### config.mk
export PLATFORM = ihp-sg13g2
export DESIGN_NAME = mips_multicycle_ctrl
export DESIGN_NICKNAME = d
export VERILOG_FILES = /design/src/rtl/mips_ctrl_pkg.sv /design/src/rtl/mips_alu_decoder.sv /design/src/rtl/mips_multicycle_ctrl.sv
export SDC_FILE = /design/constraint.sdc
export NUM_CORES = 1
export LEC_CHECK = 0
export BUFFER_PORTS_ARGS = -buffer_cell sg13g2_buf_2
export CORE_AREA = 22 22 85 88
export CTS_CLUSTER_SIZE = 6
export DETAILED_ROUTE_END_ITERATION = 7
export DIE_AREA = 0 0 107 110
export GPL_TIMING_DRIVEN = 0
export PLACE_DENSITY = 0.65
export SYNTH_ARGS = -nofsm -noshare
export SYNTH_HDL_FRONTEND = slang
export SYNTH_SLANG_ARGS = --single-unit
export TNS_END_PERCENT = 30
### constraint.sdc
create_clock -name clk -period 1.2 [get_ports clk]
set_input_delay 0.12 -clock clk [delete_from_list [all_inputs] [get_ports clk]]
set_output_delay 0.12 -clock clk [all_outputs]
set_load 0.01 [all_outputs]
### src/rtl/mips_ctrl_pkg.sv
// Shared encodings for the multi-cycle MIPS controller: states, opcodes, functs, ALU codes.
// BNEBR exists only when BNE_EN is defined.
package mips_ctrl_pkg;

    localparam int ST_BITS = 4;

    typedef enum logic [ST_BITS-1:0] {
        FETCH   = 4'd0,
        DECODE  = 4'd1,
        MEMADR  = 4'd2,
        MEMRD   = 4'd3,
        MEMWB   = 4'd4,
        MEMWR   = 4'd5,
        EXECUTE = 4'd6,
        ALUWB   = 4'd7,
        BRANCH  = 4'd8,
        ADDIEX  = 4'd9,
        ADDIWB  = 4'd10,
        JUMP    = 4'd11
`ifdef BNE_EN
        , BNEBR = 4'd12
`endif
    } state_t;

    localparam logic [5:0] OP_RTYPE = 6'b000000;
    localparam logic [5:0] OP_LW    = 6'b100011;
    localparam logic [5:0] OP_SW    = 6'b101011;
    localparam logic [5:0] OP_BEQ   = 6'b000100;
    localparam logic [5:0] OP_ADDI  = 6'b001000;
    localparam logic [5:0] OP_J     = 6'b000010;
    localparam logic [5:0] OP_BNE   = 6'b000101;

    localparam logic [5:0] FN_ADD = 6'b100000;
    localparam logic [5:0] FN_SUB = 6'b100010;
    localparam logic [5:0] FN_AND = 6'b100100;
    localparam logic [5:0] FN_OR  = 6'b100101;
    localparam logic [5:0] FN_SLT = 6'b101010;
    localparam logic [5:0] FN_SLL = 6'b000000;

    localparam logic [3:0] ALU_ADD = 4'b0010;
    localparam logic [3:0] ALU_SUB = 4'b0110;
    localparam logic [3:0] ALU_AND = 4'b0000;
    localparam logic [3:0] ALU_OR  = 4'b0001;
    localparam logic [3:0] ALU_SLT = 4'b0111;
    localparam logic [3:0] ALU_SLL = 4'b1000;

    localparam logic [1:0] ALUOP_ADD   = 2'b00;
    localparam logic [1:0] ALUOP_SUB   = 2'b01;
    localparam logic [1:0] ALUOP_FUNCT = 2'b10;

    localparam logic [1:0] SRCB_B      = 2'b00;
    localparam logic [1:0] SRCB_FOUR   = 2'b01;
    localparam logic [1:0] SRCB_IMM    = 2'b10;
    localparam logic [1:0] SRCB_IMM_SH = 2'b11;

    localparam logic [1:0] PCSRC_ALU    = 2'b00;
    localparam logic [1:0] PCSRC_ALUOUT = 2'b01;
    localparam logic [1:0] PCSRC_JUMP   = 2'b10;

endpackage

### src/rtl/mips_alu_decoder.sv
// Combinational ALU decoder: maps the FSM's ALUOp and the instruction Funct to an ALU code,
// flagging any Funct the datapath does not implement.
module mips_alu_decoder
    import mips_ctrl_pkg::*;
#(
    parameter int ALUC_W = 4
) (
    input  logic [1:0]        alu_op,
    input  logic [5:0]        funct,
    output logic [ALUC_W-1:0] alu_control,
    output logic              funct_illegal
);

    always_comb begin
        alu_control   = ALUC_W'(ALU_ADD);
        funct_illegal = 1'b0;
        case (alu_op)
            ALUOP_SUB:   alu_control = ALUC_W'(ALU_SUB);
            ALUOP_FUNCT: begin
                case (funct)
                    FN_ADD:  alu_control = ALUC_W'(ALU_ADD);
                    FN_SUB:  alu_control = ALUC_W'(ALU_SUB);
                    FN_AND:  alu_control = ALUC_W'(ALU_AND);
                    FN_OR:   alu_control = ALUC_W'(ALU_OR);
                    FN_SLT:  alu_control = ALUC_W'(ALU_SLT);
                    FN_SLL:  alu_control = ALUC_W'(ALU_SLL);
                    // Unknown funct still executes as an add so the instruction completes.
                    default: funct_illegal = 1'b1;
                endcase
            end
            default: alu_control = ALUC_W'(ALU_ADD);
        endcase
    end

endmodule

### src/rtl/mips_multicycle_ctrl.sv
// Moore FSM sequencing a multi-cycle MIPS datapath; outputs decode the state register.
// Optional macro BNE_EN adds the BNEBR state for bne (opcode 000101).
module mips_multicycle_ctrl
    import mips_ctrl_pkg::*;
#(
    parameter int ALUC_W = 4,
    parameter int ST_W   = 4
) (
    input  logic              clk,
    input  logic              reset,
    input  logic [5:0]        Op,
    input  logic [5:0]        Funct,
    input  logic              Zero,
    output logic              IorD,
    output logic              MemWrite,
    output logic              IRWrite,
    output logic              PCEn,
    output logic              RegDst,
    output logic              MemtoReg,
    output logic              RegWrite,
    output logic              ALUSrcA,
    output logic [1:0]        ALUSrcB,
    output logic [1:0]        PCSrc,
    output logic [ALUC_W-1:0] ALUControl,
    output logic              illegal,
    output logic [ST_W-1:0]   state_dbg
);

    state_t            state;
    logic [1:0]        alu_op;
    logic [ALUC_W-1:0] alu_ctrl;
    logic              funct_illegal;
    logic              pc_write;
    logic              branch;
    logic              branch_ne;

    mips_alu_decoder #(.ALUC_W(ALUC_W)) u_alu_dec (
        .alu_op        (alu_op),
        .funct         (Funct),
        .alu_control   (alu_ctrl),
        .funct_illegal (funct_illegal)
    );

    always_ff @(posedge clk or posedge reset) begin
        if (reset) begin
            state   <= FETCH;
            illegal <= 1'b0;
        end else begin
            case (state)
                FETCH:   state <= DECODE;
                DECODE: begin
                    case (Op)
                        OP_LW, OP_SW: state <= MEMADR;
                        OP_RTYPE:     state <= EXECUTE;
                        OP_BEQ:       state <= BRANCH;
                        OP_ADDI:      state <= ADDIEX;
                        OP_J:         state <= JUMP;
`ifdef BNE_EN
                        OP_BNE:       state <= BNEBR;
`endif
                        default: begin
                            state   <= FETCH;
                            illegal <= 1'b1;
                        end
                    endcase
                end
                MEMADR:  state <= (Op == OP_LW) ? MEMRD : MEMWR;
                MEMRD:   state <= MEMWB;
                EXECUTE: begin
                    if (funct_illegal)
                        illegal <= 1'b1;
                    state <= ALUWB;
                end
                ADDIEX:  state <= ADDIWB;
                default: state <= FETCH;
            endcase
        end
    end

    always_comb begin
        IorD      = 1'b0;
        MemWrite  = 1'b0;
        IRWrite   = 1'b0;
        RegDst    = 1'b0;
        MemtoReg  = 1'b0;
        RegWrite  = 1'b0;
        ALUSrcA   = 1'b0;
        ALUSrcB   = SRCB_B;
        PCSrc     = PCSRC_ALU;
        alu_op    = ALUOP_ADD;
        pc_write  = 1'b0;
        branch    = 1'b0;
        branch_ne = 1'b0;
        case (state)
            FETCH: begin
                IRWrite  = 1'b1;
                ALUSrcB  = SRCB_FOUR;
                pc_write = 1'b1;
            end
            DECODE:  ALUSrcB = SRCB_IMM_SH;
            MEMADR: begin
                ALUSrcA = 1'b1;
                ALUSrcB = SRCB_IMM;
            end
            MEMRD:   IorD = 1'b1;
            MEMWB: begin
                MemtoReg = 1'b1;
                RegWrite = 1'b1;
            end
            MEMWR: begin
                IorD     = 1'b1;
                MemWrite = 1'b1;
            end
            EXECUTE: begin
                ALUSrcA = 1'b1;
                alu_op  = ALUOP_FUNCT;
            end
            ALUWB: begin
                RegDst   = 1'b1;
                RegWrite = 1'b1;
            end
            BRANCH: begin
                ALUSrcA = 1'b1;
                alu_op  = ALUOP_SUB;
                branch  = 1'b1;
                PCSrc   = PCSRC_ALUOUT;
            end
`ifdef BNE_EN
            BNEBR: begin
                ALUSrcA   = 1'b1;
                alu_op    = ALUOP_SUB;
                branch_ne = 1'b1;
                PCSrc     = PCSRC_ALUOUT;
            end
`endif
            ADDIEX: begin
                ALUSrcA = 1'b1;
                ALUSrcB = SRCB_IMM;
            end
            ADDIWB:  RegWrite = 1'b1;
            JUMP: begin
                PCSrc    = PCSRC_JUMP;
                pc_write = 1'b1;
            end
            default: ;
        endcase
        PCEn = pc_write | (branch & Zero) | (branch_ne & ~Zero);
        // Reset overrides the state decode so nothing is written while it is held.
        if (reset) begin
            IorD     = 1'b0;
            MemWrite = 1'b0;
            IRWrite  = 1'b0;
            PCEn     = 1'b0;
            RegDst   = 1'b0;
            MemtoReg = 1'b0;
            RegWrite = 1'b0;
            ALUSrcA  = 1'b0;
            ALUSrcB  = 2'b00;
            PCSrc    = 2'b00;
        end
    end

    assign ALUControl = reset ? '0 : alu_ctrl;
    assign state_dbg  = ST_W'(state);

endmodule

### Word-level counts from Yosys, hierarchy flattened

Index checks and enable logic that the tools add are counted.

| storage, ports and cells | value |
|---|---|
| output and inout bits | 21 |
| flip-flop bits (word level) | 5 |
| input bits | 15 |
| logic and storage cells | 75 |

| cells by class | value |
|---|---|
| bitwise operators | 2 |
| reductions and logical operators | 13 |
| eq/ne operators | 25 |
| muxes and demuxes | 33 |

Operator list:

| cell | count |
|---|---|
| $eq 6x6->1 const B | 7 |
| $pmux 4 s5 | 2 |
| $pmux 4 s6 | 1 |
| $mux 1 | 21 |
| $eq 4x3->1 const B | 4 |
| $eq 4x4->1 const B | 4 |
| $logic_not 6->1 | 2 |
| $reduce_or 6->1 | 2 |
| $eq 4x2->1 const B | 2 |
| $pmux 2 s2 | 2 |
| $pmux 4 s2 | 1 |
| $reduce_or 2->1 | 4 |
| $eq 6x2->1 const B | 1 |
| $eq 6x3->1 const B | 1 |
| $eq 6x4->1 const B | 1 |
| $pmux 2 s3 | 1 |
| $eq 4x1->1 const B | 1 |
| $logic_not 4->1 | 1 |
| $mux 2 | 2 |
| $mux 4 | 1 |
| $ne 2x2->1 const B | 2 |
| $reduce_or 4->1 | 1 |
| $mux 3 | 1 |
| $reduce_and 3->1 | 1 |
| other kinds (7) | 7 |

### Depth between registers and ports, before layout

Gate-level depths: netlist of the first run.

| depth | value |
|---|---|
| depth in word-level cells | 6 |
| depth in mapped cells | 6 |
| depth with buffers taken out | 5 |

### Hierarchy

Synthesis of the first run repeated with hierarchy kept, for this count alone.

| second synthesis, totals | value |
|---|---|
| cell total of the unflattened synthesis | 93 |
| area, all modules | 1141.3 sq um |

Modules (own cells, without submodules):

| module | instances | area each (sq um) | seq. area each (sq um) | cells an instance |
|---|---|---|---|---|
| mips_multicycle_ctrl | 1 | 967.1 | 244.9 | 75 |
| mips_alu_decoder | 1 | 174.2 | 0.0 | 18 |

### Worst setup path before layout of the first run

No wires, ideal clock.

| path | value |
|---|---|
| path type | register -> output |
| start point | reg state[3] (netlist: state_dbg[3]) |
| end point | out ALUControl[2] |
| required time | 1.080 ns |
| path buffers | 1 |
| arrival | 0.755 ns |
| path slack | 0.325 ns |
| cell stages (with the launch flop) | 5 |
| path through | dfrbpq_1 > buf_16 > nand2_1 > nor4_1 > nand2b_1 |

| between the ends | value |
|---|---|
| cells in the longest elaborated chain, start to end | 5 |
| elaborated cells on any way between the ends | 7 |
| classes of those cells | eq/ne (4); mux (3) |

Ends and longest elaborated chain:

| what | line | source |
|---|---|---|
| start: declaration | mips_multicycle_ctrl.sv:29 | `state_t state;` |
| start signal: assignment | mips_multicycle_ctrl.sv:67 | `MEMADR: state <= (Op == OP_LW) ? MEMRD : MEMWR;` |
| $eq 4x4->1 or $eq 4x3->1 (tied branches) | mips_multicycle_ctrl.sv:94 | `case (state)` |
| $pmux 2 s2 (*) | mips_multicycle_ctrl.sv:94 |  |
| $eq 2x2->1 or $eq 2x1->1 (tied branches) | mips_alu_decoder.sv:17 | `case (alu_op)` |
| $pmux 4 s2 (*) | mips_alu_decoder.sv:17 |  |
| $mux 4 (*) | mips_multicycle_ctrl.sv:163 | `assign ALUControl = reset ? '0 : alu_ctrl;` |
| end: declaration | mips_multicycle_ctrl.sv:24 | `output logic [ALUC_W-1:0] ALUControl,` |

Every way passes the cells marked *; elsewhere a longest branch is shown, timed or not.

### Worst setup path after layout of the first run

| path | value |
|---|---|
| start point | reg state[1] (netlist: state_dbg[1]) |
| end point | out ALUControl[3] |

Same word-level chain as after synthesis.

==> results of run 1 <==
-- final cells by class --
cell class                 count  area, um2  area share, %
buffer                         3       54.4           3.03
clock buffer                   3       27.2           1.51
clock inverter                 1       5.44          0.303
inverter                       5       59.9           3.33
multi-input combinational     79        789           43.9
sequential                     5        252           14.0
timing repair buffer          57        610           33.9
-- synthesized netlist by cell type (2+ instances only) --
master and n:
sg13g2_nor4_1 4, sg13g2_buf_16 2, sg13g2_a221oi_1 3, sg13g2_nor2_2 2, sg13g2_o21ai_1 9, sg13g2_nand4_1 3, sg13g2_buf_8 2, sg13g2_dfrbpq_1 5
sg13g2_nand2_2 2, sg13g2_inv_8 2, sg13g2_nand3_1 6, sg13g2_xnor2_1 2, sg13g2_a21oi_1 10, sg13g2_nor3_1 6, sg13g2_nand2_1 12, sg13g2_nand3b_1 2
sg13g2_nor2_1 6, sg13g2_nand2b_1 2, sg13g2_a21o_1 2
-- worst min path at each step --
stage | to | slack, ns | depth (start not counted)
after floorplan | state_dbg[3]$_DFF_PP0_ | 0.26 | 2
after global placement | illegal$_DFFE_PP0P_ | 0.28 | 1
after detailed placement | illegal$_DFFE_PP0P_ | 0.28 | 1
after CTS | state_dbg[3]$_DFF_PP0_ | 0.21 | 3
after global routing | state_dbg[3]$_DFF_PP0_ | 0.22 | 3
final | state_dbg[3]$_DFF_PP0_ | 0.22 | 3
-- per-layer routing --
layer	vias up	share of wire (%)	track usage [%]	wire [um]
Metal1	461	-	-	-
Metal2	434	56	13.2	2180
Metal3	32	40	5.89	1550
Metal4	0	4.1	0	160
Metal5	-	0	0	0
-- power by group through the flow --
stage | clock network, W | logic (W) | registers [W]
floorplan | 0 | 0.000281 | 0.000285
global placement | 0 | 0.000413 | 0.000279
detailed placement | 0 | 0.000444 | 0.000281
CTS | 0.0000973 | 0.000457 | 0.000290
global route | 0.000106 | 0.000530 | 0.000287
finish | 0.0000972 | 0.000490 | 0.000285
-- cell families after synthesis --
| kind of cell | Yosys count | share of synthesized area (%) |
|---|---|---|
| buffers and inverters | 10 | 16.7 |
| AND/OR/NAND/NOR | 52 | 40.3 |
| flip-flops | 5 | 19.9 |
| XOR/XNOR | 3 | 3.54 |
| AO/OA/AOI/OAI | 24 | 19.6 |
-- registers in the layout, summed over array words and instances (netlist names) --
register and count:
illegal 1, state_dbg 4
-- worst reg2reg max path, stage by stage, from the launching register on --
cell             delay, ns
sg13g2_dfrbpq_2       0.19
sg13g2_buf_8          0.08
sg13g2_buf_16         0.07
sg13g2_buf_1          0.08
sg13g2_buf_1          0.08
sg13g2_nor2_2         0.07
sg13g2_nand2_1        0.11
sg13g2_a221oi_1       0.19
sg13g2_a21o_1         0.14
-- layout by cell type (no fill, tap or decap), types with 3 or more instances in the layout --
| cell type | instances |
|---|---|
| sg13g2_a21oi_1 | 9 |
| sg13g2_a221oi_1 | 3 |
| sg13g2_buf_1 | 18 |
| sg13g2_buf_16 | 3 |
| sg13g2_buf_2 | 39 |
| sg13g2_buf_8 | 3 |
| sg13g2_dfrbpq_2 | 4 |
| sg13g2_nand2_1 | 12 |
| sg13g2_nand3_1 | 6 |
| sg13g2_nand4_1 | 3 |
| sg13g2_nor2_1 | 6 |
| sg13g2_nor3_1 | 6 |
| sg13g2_nor4_1 | 4 |
| sg13g2_o21ai_1 | 9 |
-- timing repair --
| item | in CTS | in global routing |
|---|---|---|
| setup buffers | 8 | 9 |
| endpoints found under the setup margin | 10 | 5 |
| pin swaps | 4 | 3 |
| resized for setup | 18 | 3 |
| hold endpoints to repair | 0 | 0 |
-- stage by stage --
| stage | instance area [um2] | setup WS (ns) | instances |
|---|---|---|---|
| final | 1800 | 0.0284 | 153 |
| after detailed placement | 1580 | -0.0386 | 134 |
| after global placement | 1550 | 0.207 | 129 |
| after CTS | 1700 | 0.0257 | 144 |
| after floorplan | 1230 | 0.325 | 94 |
| after global routing | 1800 | -0.0388 | 153 |
==> impl_metrics.env, run 1 <==
export IMPL_grt_pass1_vias=864
export IMPL_cts_buffer_depth=2
export IMPL_finish_net_count=169
export IMPL_via_density=6.06
export IMPL_path_clk_slew_ns=0.04
export IMPL_fill_cells=257
export IMPL_period_minus_slack_ns=1.17
export IMPL_critPathBufInv=4
export IMPL_internal_power_w=0.000558
export IMPL_die_area_um2=11800
export IMPL_fanout_violations=0
export IMPL_share_clk_of_total_power_pct=11.1
export IMPL_die_x_um=107
export IMPL_seq_power_share_pct=32.7
export IMPL_fp_dieH_um=110
export IMPL_power_density_cell_area_nw_per_um2=485
export IMPL_htree_num_levels=1
export IMPL_worst_r2r_endpoint="illegal$_DFFE_PP0P_"
export IMPL_route_detailed_drc=0
export IMPL_timing_critical_path_from_type="register"
export IMPL_hold_buffers=0
export IMPL_switching_share_pct=36.0
export IMPL_cp_max_fo=6
export IMPL_timing_critical_path_depth=7
export IMPL_fmaxAchievable_mhz=854
export IMPL_synth_warnings=1
export IMPL_post_synth_cell_area_avg_um2=13.1
export IMPL_max_cap_violations=0
export IMPL_design_portCount=36
export IMPL_finalClockSkew_ns=0.000435
export IMPL_setup_viol=0
export IMPL_worst_setup_slack_for_register_to_register_paths_ns=0.09
export IMPL_routedWlPerCell_um=25.5
export IMPL_final_core_utilization_pct=44.5
export IMPL_tapCellCount=0
export IMPL_outcome="finished clean"
export IMPL_grtUsageTotal_pct=4.57
export IMPL_slowest_delay_ns=0.20
export IMPL_synth_area_top_cells="sg13g2_dfrbpq_1 20%, sg13g2_a21oi_1 7.4%, sg13g2_buf_16 7.4%"
export IMPL_finalSetupTns_ns=0
export IMPL_core_area_um2=4040
export IMPL_min_delay_path_class="primary input to register"
export IMPL_hp_start="Op[4]"
export IMPL_detailedRoute_firstIterationViolations=91
export IMPL_synth_cells=94
export IMPL_switching_component_of_the_power_w=0.000314
export IMPL_maximum_number_of_pins_on_one_net_before_global_route_repair=9
export IMPL_synth_lib_cells_used_distinct=31
export IMPL_reg2regPathDepth=8
export IMPL_insertedDiodeCount=0
export IMPL_synth_top_flop_cell="sg13g2_dfrbpq_1"
export IMPL_maxSlewHeadroom_pct=91.3
export IMPL_critical_path_reg2reg_startpoint="state_dbg[1]$_DFF_PP0_"
export IMPL_worst_setup_path_type="register to output port"
export IMPL_critical_path_startpoint="state_dbg[1]$_DFF_PP0_"
export IMPL_cts_root_buf="sg13g2_buf_2"
export IMPL_netlist_area_leader_share_pct=19.9
export IMPL_via_count=927
export IMPL_grt_setup_unrepaired="yes"
export IMPL_timing_final_max_slew_violations=0
export IMPL_ys_seq_elements=5
export IMPL_tightestPinTransition_ns=0.219
export IMPL_gp_congestion=0.516
export IMPL_mappedNetlistArea_um2=1230
export IMPL_ys_seq_area_share_pct=19.9
export IMPL_timing_critical_path_arrival_ns=1.05
export IMPL_drt_total_wl_um=3890
export IMPL_finalCritPeriodShare_pct=97.6
export IMPL_worstPathCellList="buf_8 -> buf_16 -> nand2_2 -> nor4_2 -> buf_1 -> and3_1 -> buf_2"
export IMPL_power_total_w=0.000872
export IMPL_cp_data_required_time_ns=1.08
export IMPL_clock_sinks=5
export IMPL_timing_critical_path_to_type="output port"
export IMPL_rows=17
export IMPL_clk_latency_ns=0.14
export IMPL_antenna_found_initial=0
export IMPL_crit_path_top_delay_cell="sg13g2_dfrbpq_2"
export IMPL_grt_pass1_wl_um=5750
export IMPL_holdWs_ns=0.218
export IMPL_pwr_share_comb_pct=56.1
export IMPL_hold_violations=0
export IMPL_cts_buffers_inserted=3
export IMPL_critPathTopFamily="simple AND/OR/NAND/NOR gates"
export IMPL_leakagePower_nw=153
export IMPL_dp_hpwl_um=3060
export IMPL_tritoncts="done"
export IMPL_initial_utilization_pct=30.4
export IMPL_layout_cell_share_with_drive_strength_beyond_1_pct=39.9
export IMPL_ir_drop_uv=930
export IMPL_drt_pre_antenna_iters=4
export IMPL_critPathCapture="ALUControl[3]"
export IMPL_yosysTopAreaCell="sg13g2_dfrbpq_1"
export IMPL_grt_overflow_total=0
export IMPL_syn_nets=109
export IMPL_layout_area_overhead_vs_synth_pct=46.2
export IMPL_antenna_violating_nets_post_route=0
export IMPL_io_buffer_count=35
Note: power is estimated with default switching activity, not from simulation.
==> run 2: changes to the inputs <==
--- a/config.mk
+++ b/config.mk
@@ -5,14 +5,15 @@
 export SDC_FILE = /design/constraint.sdc
 export NUM_CORES = 1
 export LEC_CHECK = 0
-export BUFFER_PORTS_ARGS = -buffer_cell sg13g2_buf_2
 export CORE_AREA = 22 22 85 88
 export CTS_CLUSTER_SIZE = 6
 export DETAILED_ROUTE_END_ITERATION = 7
 export DIE_AREA = 0 0 107 110
+export DONT_BUFFER_PORTS = 1
 export GPL_TIMING_DRIVEN = 0
-export PLACE_DENSITY = 0.65
+export PLACE_DENSITY = 0.51
 export SYNTH_ARGS = -nofsm -noshare
 export SYNTH_HDL_FRONTEND = slang
+export SYNTH_HIERARCHICAL = 1
 export SYNTH_SLANG_ARGS = --single-unit
 export TNS_END_PERCENT = 30
==> run 2 against run 1 <==
  * Final area fell by 18%
  * Total power shrank 1.7%
  * Setup slack worse by 0.021 ns
  * Highest routed layer is now Metal5
  * Via count down 23%
  * Clock skew about the same
  * Combinational power is 6.9% lower
  * Wire length is 18% lower
  * Largest cell class unchanged
  * Clock power shrank 3.1%
  * Critical path type unchanged
  * Count of clock-buffer cells in the layout unchanged
==> impl_metrics.env, run 2 <==
export IMPL_synth_cells=93
export IMPL_gp_congestion=0.518
export IMPL_grt_pass1_vias=677
export IMPL_die_x_um=107
export IMPL_critPathBufInv=1
export IMPL_synth_area_top_cells="sg13g2_dfrbpq_1 21%, sg13g2_o21ai_1 8.7%, sg13g2_nand2b_1 7.2%"
export IMPL_crit_path_top_delay_cell="sg13g2_dfrbpq_2"
export IMPL_mappedNetlistArea_um2=1140
export IMPL_finalCritPeriodShare_pct=99.4
export IMPL_power_total_w=0.000858
export IMPL_route_detailed_drc=0
export IMPL_worst_setup_path_type="register to output port"
export IMPL_cts_buffer_depth=2
export IMPL_io_buffer_count=0
export IMPL_via_density=6.29
export IMPL_setup_viol=0
export IMPL_fmaxAchievable_mhz=839
export IMPL_finalClockSkew_ns=0.0000564
export IMPL_routedWlPerCell_um=28.2
export IMPL_holdWs_ns=0.145
export IMPL_grt_setup_unrepaired="yes"
export IMPL_cp_max_fo=4
export IMPL_antenna_found_initial=0
export IMPL_layout_cell_share_with_drive_strength_beyond_1_pct=28.3
export IMPL_fanout_violations=0
export IMPL_grt_pass1_wl_um=4590
export IMPL_cp_data_required_time_ns=1.08
export IMPL_timing_critical_path_to_type="output port"
export IMPL_worstPathCellList="buf_8 -> nand2b_2 -> nor2_2 -> nor2b_2 -> and2_1 -> and2_1 -> nor2b_2"
export IMPL_timing_critical_path_from_type="register"
export IMPL_cts_buffers_inserted=3
export IMPL_via_count=711
export IMPL_syn_nets=108
export IMPL_design_portCount=36
export IMPL_core_area_um2=4040
export IMPL_period_minus_slack_ns=1.19
export IMPL_drt_pre_antenna_iters=4
export IMPL_insertedDiodeCount=0
export IMPL_slowest_delay_ns=0.22
export IMPL_tightestPinTransition_ns=0.275
export IMPL_critPathTopFamily="simple AND/OR/NAND/NOR gates"
export IMPL_die_area_um2=11800
export IMPL_max_cap_violations=0
export IMPL_netlist_area_leader_share_pct=21.5
export IMPL_detailedRoute_firstIterationViolations=40
export IMPL_ir_drop_uv=7300
export IMPL_finish_net_count=129
export IMPL_final_core_utilization_pct=36.7
export IMPL_most_frequent_cells_in_the_layout="12 x sg13g2_buf_1, 11 x sg13g2_o21ai_1, 8 x sg13g2_nand2b_1"
export IMPL_drt_total_wl_um=3180
export IMPL_synth_most_common_cell="sg13g2_o21ai_1"
export IMPL_dp_hpwl_um=2580
export IMPL_hold_violations=0
export IMPL_antenna_violating_nets_post_route=0
export IMPL_tapCellCount=0
export IMPL_synth_lib_cells_used_distinct=28
export IMPL_initial_utilization_pct=28.2
export IMPL_clk_latency_ns=0.14
export IMPL_path_clk_slew_ns=0.04
export IMPL_fp_dieH_um=110
export IMPL_outcome="finished clean"
export IMPL_tritoncts="done"
export IMPL_final_common_cell="sg13g2_buf_1"
export IMPL_post_synth_cell_area_avg_um2=12.3
export IMPL_layout_area_overhead_vs_synth_pct=29.9
export IMPL_min_delay_path_class="primary input to register"
export IMPL_htree_num_levels=1
export IMPL_synth_top_flop_cell="sg13g2_dfrbpq_1"
export IMPL_synth_warnings=4
export IMPL_grtUsageTotal_pct=3.68
export IMPL_leakagePower_nw=167
export IMPL_yosysTopAreaCell="sg13g2_dfrbpq_1"
export IMPL_clock_sinks=5
export IMPL_cts_root_buf="sg13g2_buf_2"
export IMPL_maximum_number_of_pins_on_one_net_before_global_route_repair=9
export IMPL_power_density_cell_area_nw_per_um2=579
export IMPL_grt_overflow_total=0
export IMPL_ys_top_cells_by_count="11 x sg13g2_o21ai_1, 9 x sg13g2_nand2b_1, 7 x sg13g2_nor2_1, 7 x sg13g2_nor2b_1"
export IMPL_rows=17
export IMPL_maxSlewHeadroom_pct=89.0
export IMPL_largest_reg_flops=4
export IMPL_ys_seq_elements=5
export IMPL_timing_critical_path_arrival_ns=1.07
export IMPL_timing_final_max_slew_violations=0
export IMPL_ys_seq_area_share_pct=21.5
run 2: cell count changes after synthesis, sizes merged, moves of 3 or more:
cell / before / now
nand2: 14 / 3
nand2b: 2 / 11
nor2b: 1 / 7
a21oi: 10 / 6
and2: 1 / 4
run 2: layout make-up:
type | instances | area, um2
plain buffers | 4 | 78.0
clock buffers | 3 | 27.2
clock inverters | 1 | 5.44
fillers | 284 | 2560
inverters | 4 | 21.8
multi-input cells | 80 | 849
flip-flops and latches | 5 | 252
repair buffers | 16 | 249
run 2: path summary, 6_finish.rpt:
kind / end / from / cells past startpoint / slack [ns]
setup / recovery: ALUControl[3] / state_dbg[3]$_DFF_PP0_ / 7 / 0.007
hold / removal: state_dbg[2]$_DFF_PP0_ / Op[3] / 3 / 0.15
setup reg to reg: illegal$_DFFE_PP0P_ / state_dbg[3]$_DFF_PP0_ / 9 / 0.09
hold reg to reg: state_dbg[0]$_DFF_PP0_ / state_dbg[3]$_DFF_PP0_ / 1 / 0.31
max in group asynchronous: illegal$_DFFE_PP0P_ / reset / 1 / 0.92
min in group asynchronous: state_dbg[0]$_DFF_PP0_ / reset / 1 / 0.26
run 2: layer usage:
layer	wire, um	global-route usage [%]
Metal5	4	0
Metal4	26	0
Metal3	1320	5.03
Metal2	1830	10.3
run 2: kinds of logic (layout without fill, tap and decap cells):
| logic type | count (synthesis) | in the layout | share of synthesized area [%] |
|---|---|---|---|
| XOR/XNOR | 3 | 3 | 3.82 |
| AO/OA/AOI/OAI | 21 | 21 | 18.3 |
| flip-flops | 5 | 5 | 21.5 |
| AND/OR/NAND/NOR | 55 | 55 | 47.4 |
| multiplexers | 1 | 1 | 1.59 |
| buffers and inverters | 8 | 28 | 7.47 |
run 2: where the power goes:
part,total (W),internal (W),switching [W]
combinational,0.000456,0.000269,0.000187
sequential,0.000308,0.000268,0.0000396
clock,0.0000942,0.0000515,0.0000426
run 2: stage by stage:
stage	setup slack (ns)	cell area, um2	setup TNS [ns]	instances
after CTS	0.00115	1360	0	110
after global placement	-0.122	1140	-0.311	93
after detailed placement	-0.281	1180	-0.982	98
after global routing	-0.0704	1480	-0.172	113
final	0.00746	1480	0	113
after floorplan	0.0610	1140	0	93
run 2: repair_timing:
action / CTS / global route
setup buffers: 8 / 3
pin swaps: 3 / 1
resized for setup: 20 / 10
setup endpoints to repair: 8 / 7
hold buffers: 0 / 0
run 2: tightest hold or removal path: stages:
cell	delay, ns
sg13g2_nor4_2	0.02
sg13g2_nand3_1	0.04
sg13g2_a221oi_1	0.07
==> run 3: changes to the inputs <==
--- a/config.mk
+++ b/config.mk
@@ -6,14 +6,14 @@
 export NUM_CORES = 1
 export LEC_CHECK = 0
 export CORE_AREA = 22 22 85 88
+export CTS_BUF_LIST = sg13g2_buf_2 sg13g2_buf_4 sg13g2_buf_8
 export CTS_CLUSTER_SIZE = 6
 export DETAILED_ROUTE_END_ITERATION = 7
 export DIE_AREA = 0 0 107 110
 export DONT_BUFFER_PORTS = 1
 export GPL_TIMING_DRIVEN = 0
-export PLACE_DENSITY = 0.51
+export PLACE_DENSITY = 0.54
 export SYNTH_ARGS = -nofsm -noshare
 export SYNTH_HDL_FRONTEND = slang
-export SYNTH_HIERARCHICAL = 1
 export SYNTH_SLANG_ARGS = --single-unit
 export TNS_END_PERCENT = 30
==> run 3 against run 2 <==
  * Combinational power up 5.9%
  * Clock skew grew 0.0022 ns
  * Critical path depth unchanged
  * Clock power is 0.7% lower
  * Count of clock-buffer cells in the layout unchanged
  * Non-clock buffer count rose by 2
  * Utilization increased by 1.7 points
  * Highest routed layer is now Metal4
==> impl_metrics.env, run 3 (synthesized netlist as in run 1, its figures left out) <==
export IMPL_outcome="finished clean"
export IMPL_cts_root_buf="sg13g2_buf_2"
export IMPL_finalWorstSetupSlack_ns=0.0563
export IMPL_fanout_violations=0
export IMPL_cp_max_fo=4
export IMPL_timing_critical_path_arrival_ns=1.02
export IMPL_initial_utilization_pct=30.4
export IMPL_power_density_cell_area_nw_per_um2=560
export IMPL_insertedDiodeCount=0
export IMPL_crit_path_top_delay_cell="sg13g2_dfrbpq_2"
export IMPL_finalCritPeriodShare_pct=95.3
export IMPL_htree_num_levels=1
export IMPL_metal3_usage_pct=6.24
export IMPL_cts_buffer_depth=2
export IMPL_dp_hpwl_um=2670
export IMPL_detailedRoute_firstIterationViolations=62
export IMPL_maximum_number_of_pins_on_one_net_before_global_route_repair=9
export IMPL_tritoncts="done"
export IMPL_grt_pass1_vias=729
export IMPL_antenna_violating_nets_post_route=0
export IMPL_route_detailed_drc=0
export IMPL_fill_cells=274
export IMPL_gp_congestion=0.549
export IMPL_clock_sinks=5
export IMPL_tightestPinTransition_ns=0.284
export IMPL_cts_buffers_inserted=3
export IMPL_worstPathCellList="buf_16 -> buf_16 -> inv_8 -> nand2_2 -> nor4_2 -> buf_1 -> and3_1"
export IMPL_groute_layer_metal2_usage_pct=9.56
export IMPL_core_area_um2=4040
export IMPL_min_delay_path_class="primary input to register"
export IMPL_fin_cells=115
export IMPL_worst_setup_path_type="register to output port"
export IMPL_dp_slack_ns=-0.0993
export IMPL_io_buffer_count=0
export IMPL_drt_total_wl_um=3290
export IMPL_timing_final_max_slew_violations=0
export IMPL_final_common_cell="sg13g2_buf_1"
export IMPL_path_clk_slew_ns=0.04
export IMPL_max_cap_violations=0
export IMPL_leakagePower_nw=166
export IMPL_drt_pre_antenna_iters=4
export IMPL_setup_viol=0
export IMPL_cp_data_required_time_ns=1.08
export IMPL_slowest_delay_ns=0.22
export IMPL_tapCellCount=0
export IMPL_die_area_um2=11800
export IMPL_grt_busiest_layer="Metal2"
export IMPL_most_frequent_cells_in_the_layout="13 x sg13g2_buf_1, 11 x sg13g2_nand2_1, 10 x sg13g2_a21oi_1, 9 x sg13g2_o21ai_1"
export IMPL_period_minus_slack_ns=1.14
export IMPL_grtUsageTotal_pct=3.86
export IMPL_numPlacedInstances=99
export IMPL_timing_critical_path_from_type="register"
export IMPL_design_portCount=36
export IMPL_critPathTopFamily="simple AND/OR/NAND/NOR gates"
export IMPL_hold_violations=0
export IMPL_via_density=6.39
export IMPL_cp_common_cell="sg13g2_buf_16"
export IMPL_critPathBufInv=4
export IMPL_largest_reg_flops=4
export IMPL_grt_overflow_total=0
export IMPL_layout_area_overhead_vs_synth_pct=26.1
export IMPL_routedWlPerCell_um=28.6
export IMPL_finish_net_count=131
export IMPL_grt_pass1_wl_um=4890
export IMPL_rows=17
export IMPL_groute_layer_metal4_usage_pct=0
export IMPL_fmaxAchievable_mhz=874
export IMPL_via_count=735
export IMPL_layout_cell_share_with_drive_strength_beyond_1_pct=25.2
export IMPL_timing_critical_path_to_type="output port"
export IMPL_clk_latency_ns=0.14
export IMPL_die_x_um=107
export IMPL_grt_setup_unrepaired="yes"
export IMPL_maxSlewHeadroom_pct=88.7
export IMPL_ir_drop_uv=2830
export IMPL_fp_dieH_um=110
export IMPL_antenna_found_initial=0
export IMPL_finalClockSkew_ns=0.00224
==> run 3: layer usage <==
layer,routed length (um),up-vias
Metal4,10,0
Metal2,1790,346
Metal3,1490,3
Metal5,0,-
Metal1,-,386
==> run 3: where the power goes <==
group	switching, W	internal [W]
sequential	0.0000293	0.000263
clock	0.0000419	0.0000515
combinational	0.000214	0.000269
==> run 3: stage by stage <==
step	util [%]	power (W)	setup TNS (ns)	cell area, um2	hold WS, ns
after floorplan	-	0.000566	0	1230	0.260
after global placement	30.4	0.000622	0	1230	0.285
after detailed placement	31.3	0.000642	-0.0993	1270	0.277
after CTS	33.9	0.000785	0	1370	0.123
after global routing	38.4	0.000921	-0.0169	1550	0.136
final	38.4	0.000869	0	1550	0.123
==> run 3: final timing paths <==
check	from	to	slack [ns]	cells after the start
max	state_dbg[0]$_DFF_PP0_	ALUControl[3]	0.06	7
min	Op[4]	state_dbg[3]$_DFF_PP0_	0.12	2
max reg2reg	state_dbg[0]$_DFF_PP0_	illegal$_DFFE_PP0P_	0.20	7
min reg2reg	illegal$_DFFE_PP0P_	illegal$_DFFE_PP0P_	0.33	1
max in group asynchronous	reset	illegal$_DFFE_PP0P_	0.92	1
min in group asynchronous	reset	state_dbg[1]$_DFF_PP0_	0.26	1
==> run 3: repair_timing <==
| action | CTS | global route |
|---|---|---|
| pin swaps | 4 | 6 |
| hold buffers | 0 | 0 |
| endpoints found under the setup margin | 11 | 5 |
| setup buffers | 1 | 11 |
| resized for setup | 14 | 9 |
==> run 3: worst register-to-register path: cells and delay by family, from the launching register on <==
family | cells | stage delay (ns)
compound gates | 2 | 0.29
buf+inv | 3 | 0.23
flops | 1 | 0.22
simple gates | 2 | 0.15
==> run 3: final cells by class <==
cell class,count,area (um2),area share (%)
plain buffers,5,145,9.36
clock buffers,3,27.2,1.75
clock inverters,1,5.44,0.351
inverters,5,59.9,3.86
multi-input cells,79,800,51.6
flip-flops and latches,5,252,16.3
repair buffers,17,261,16.8
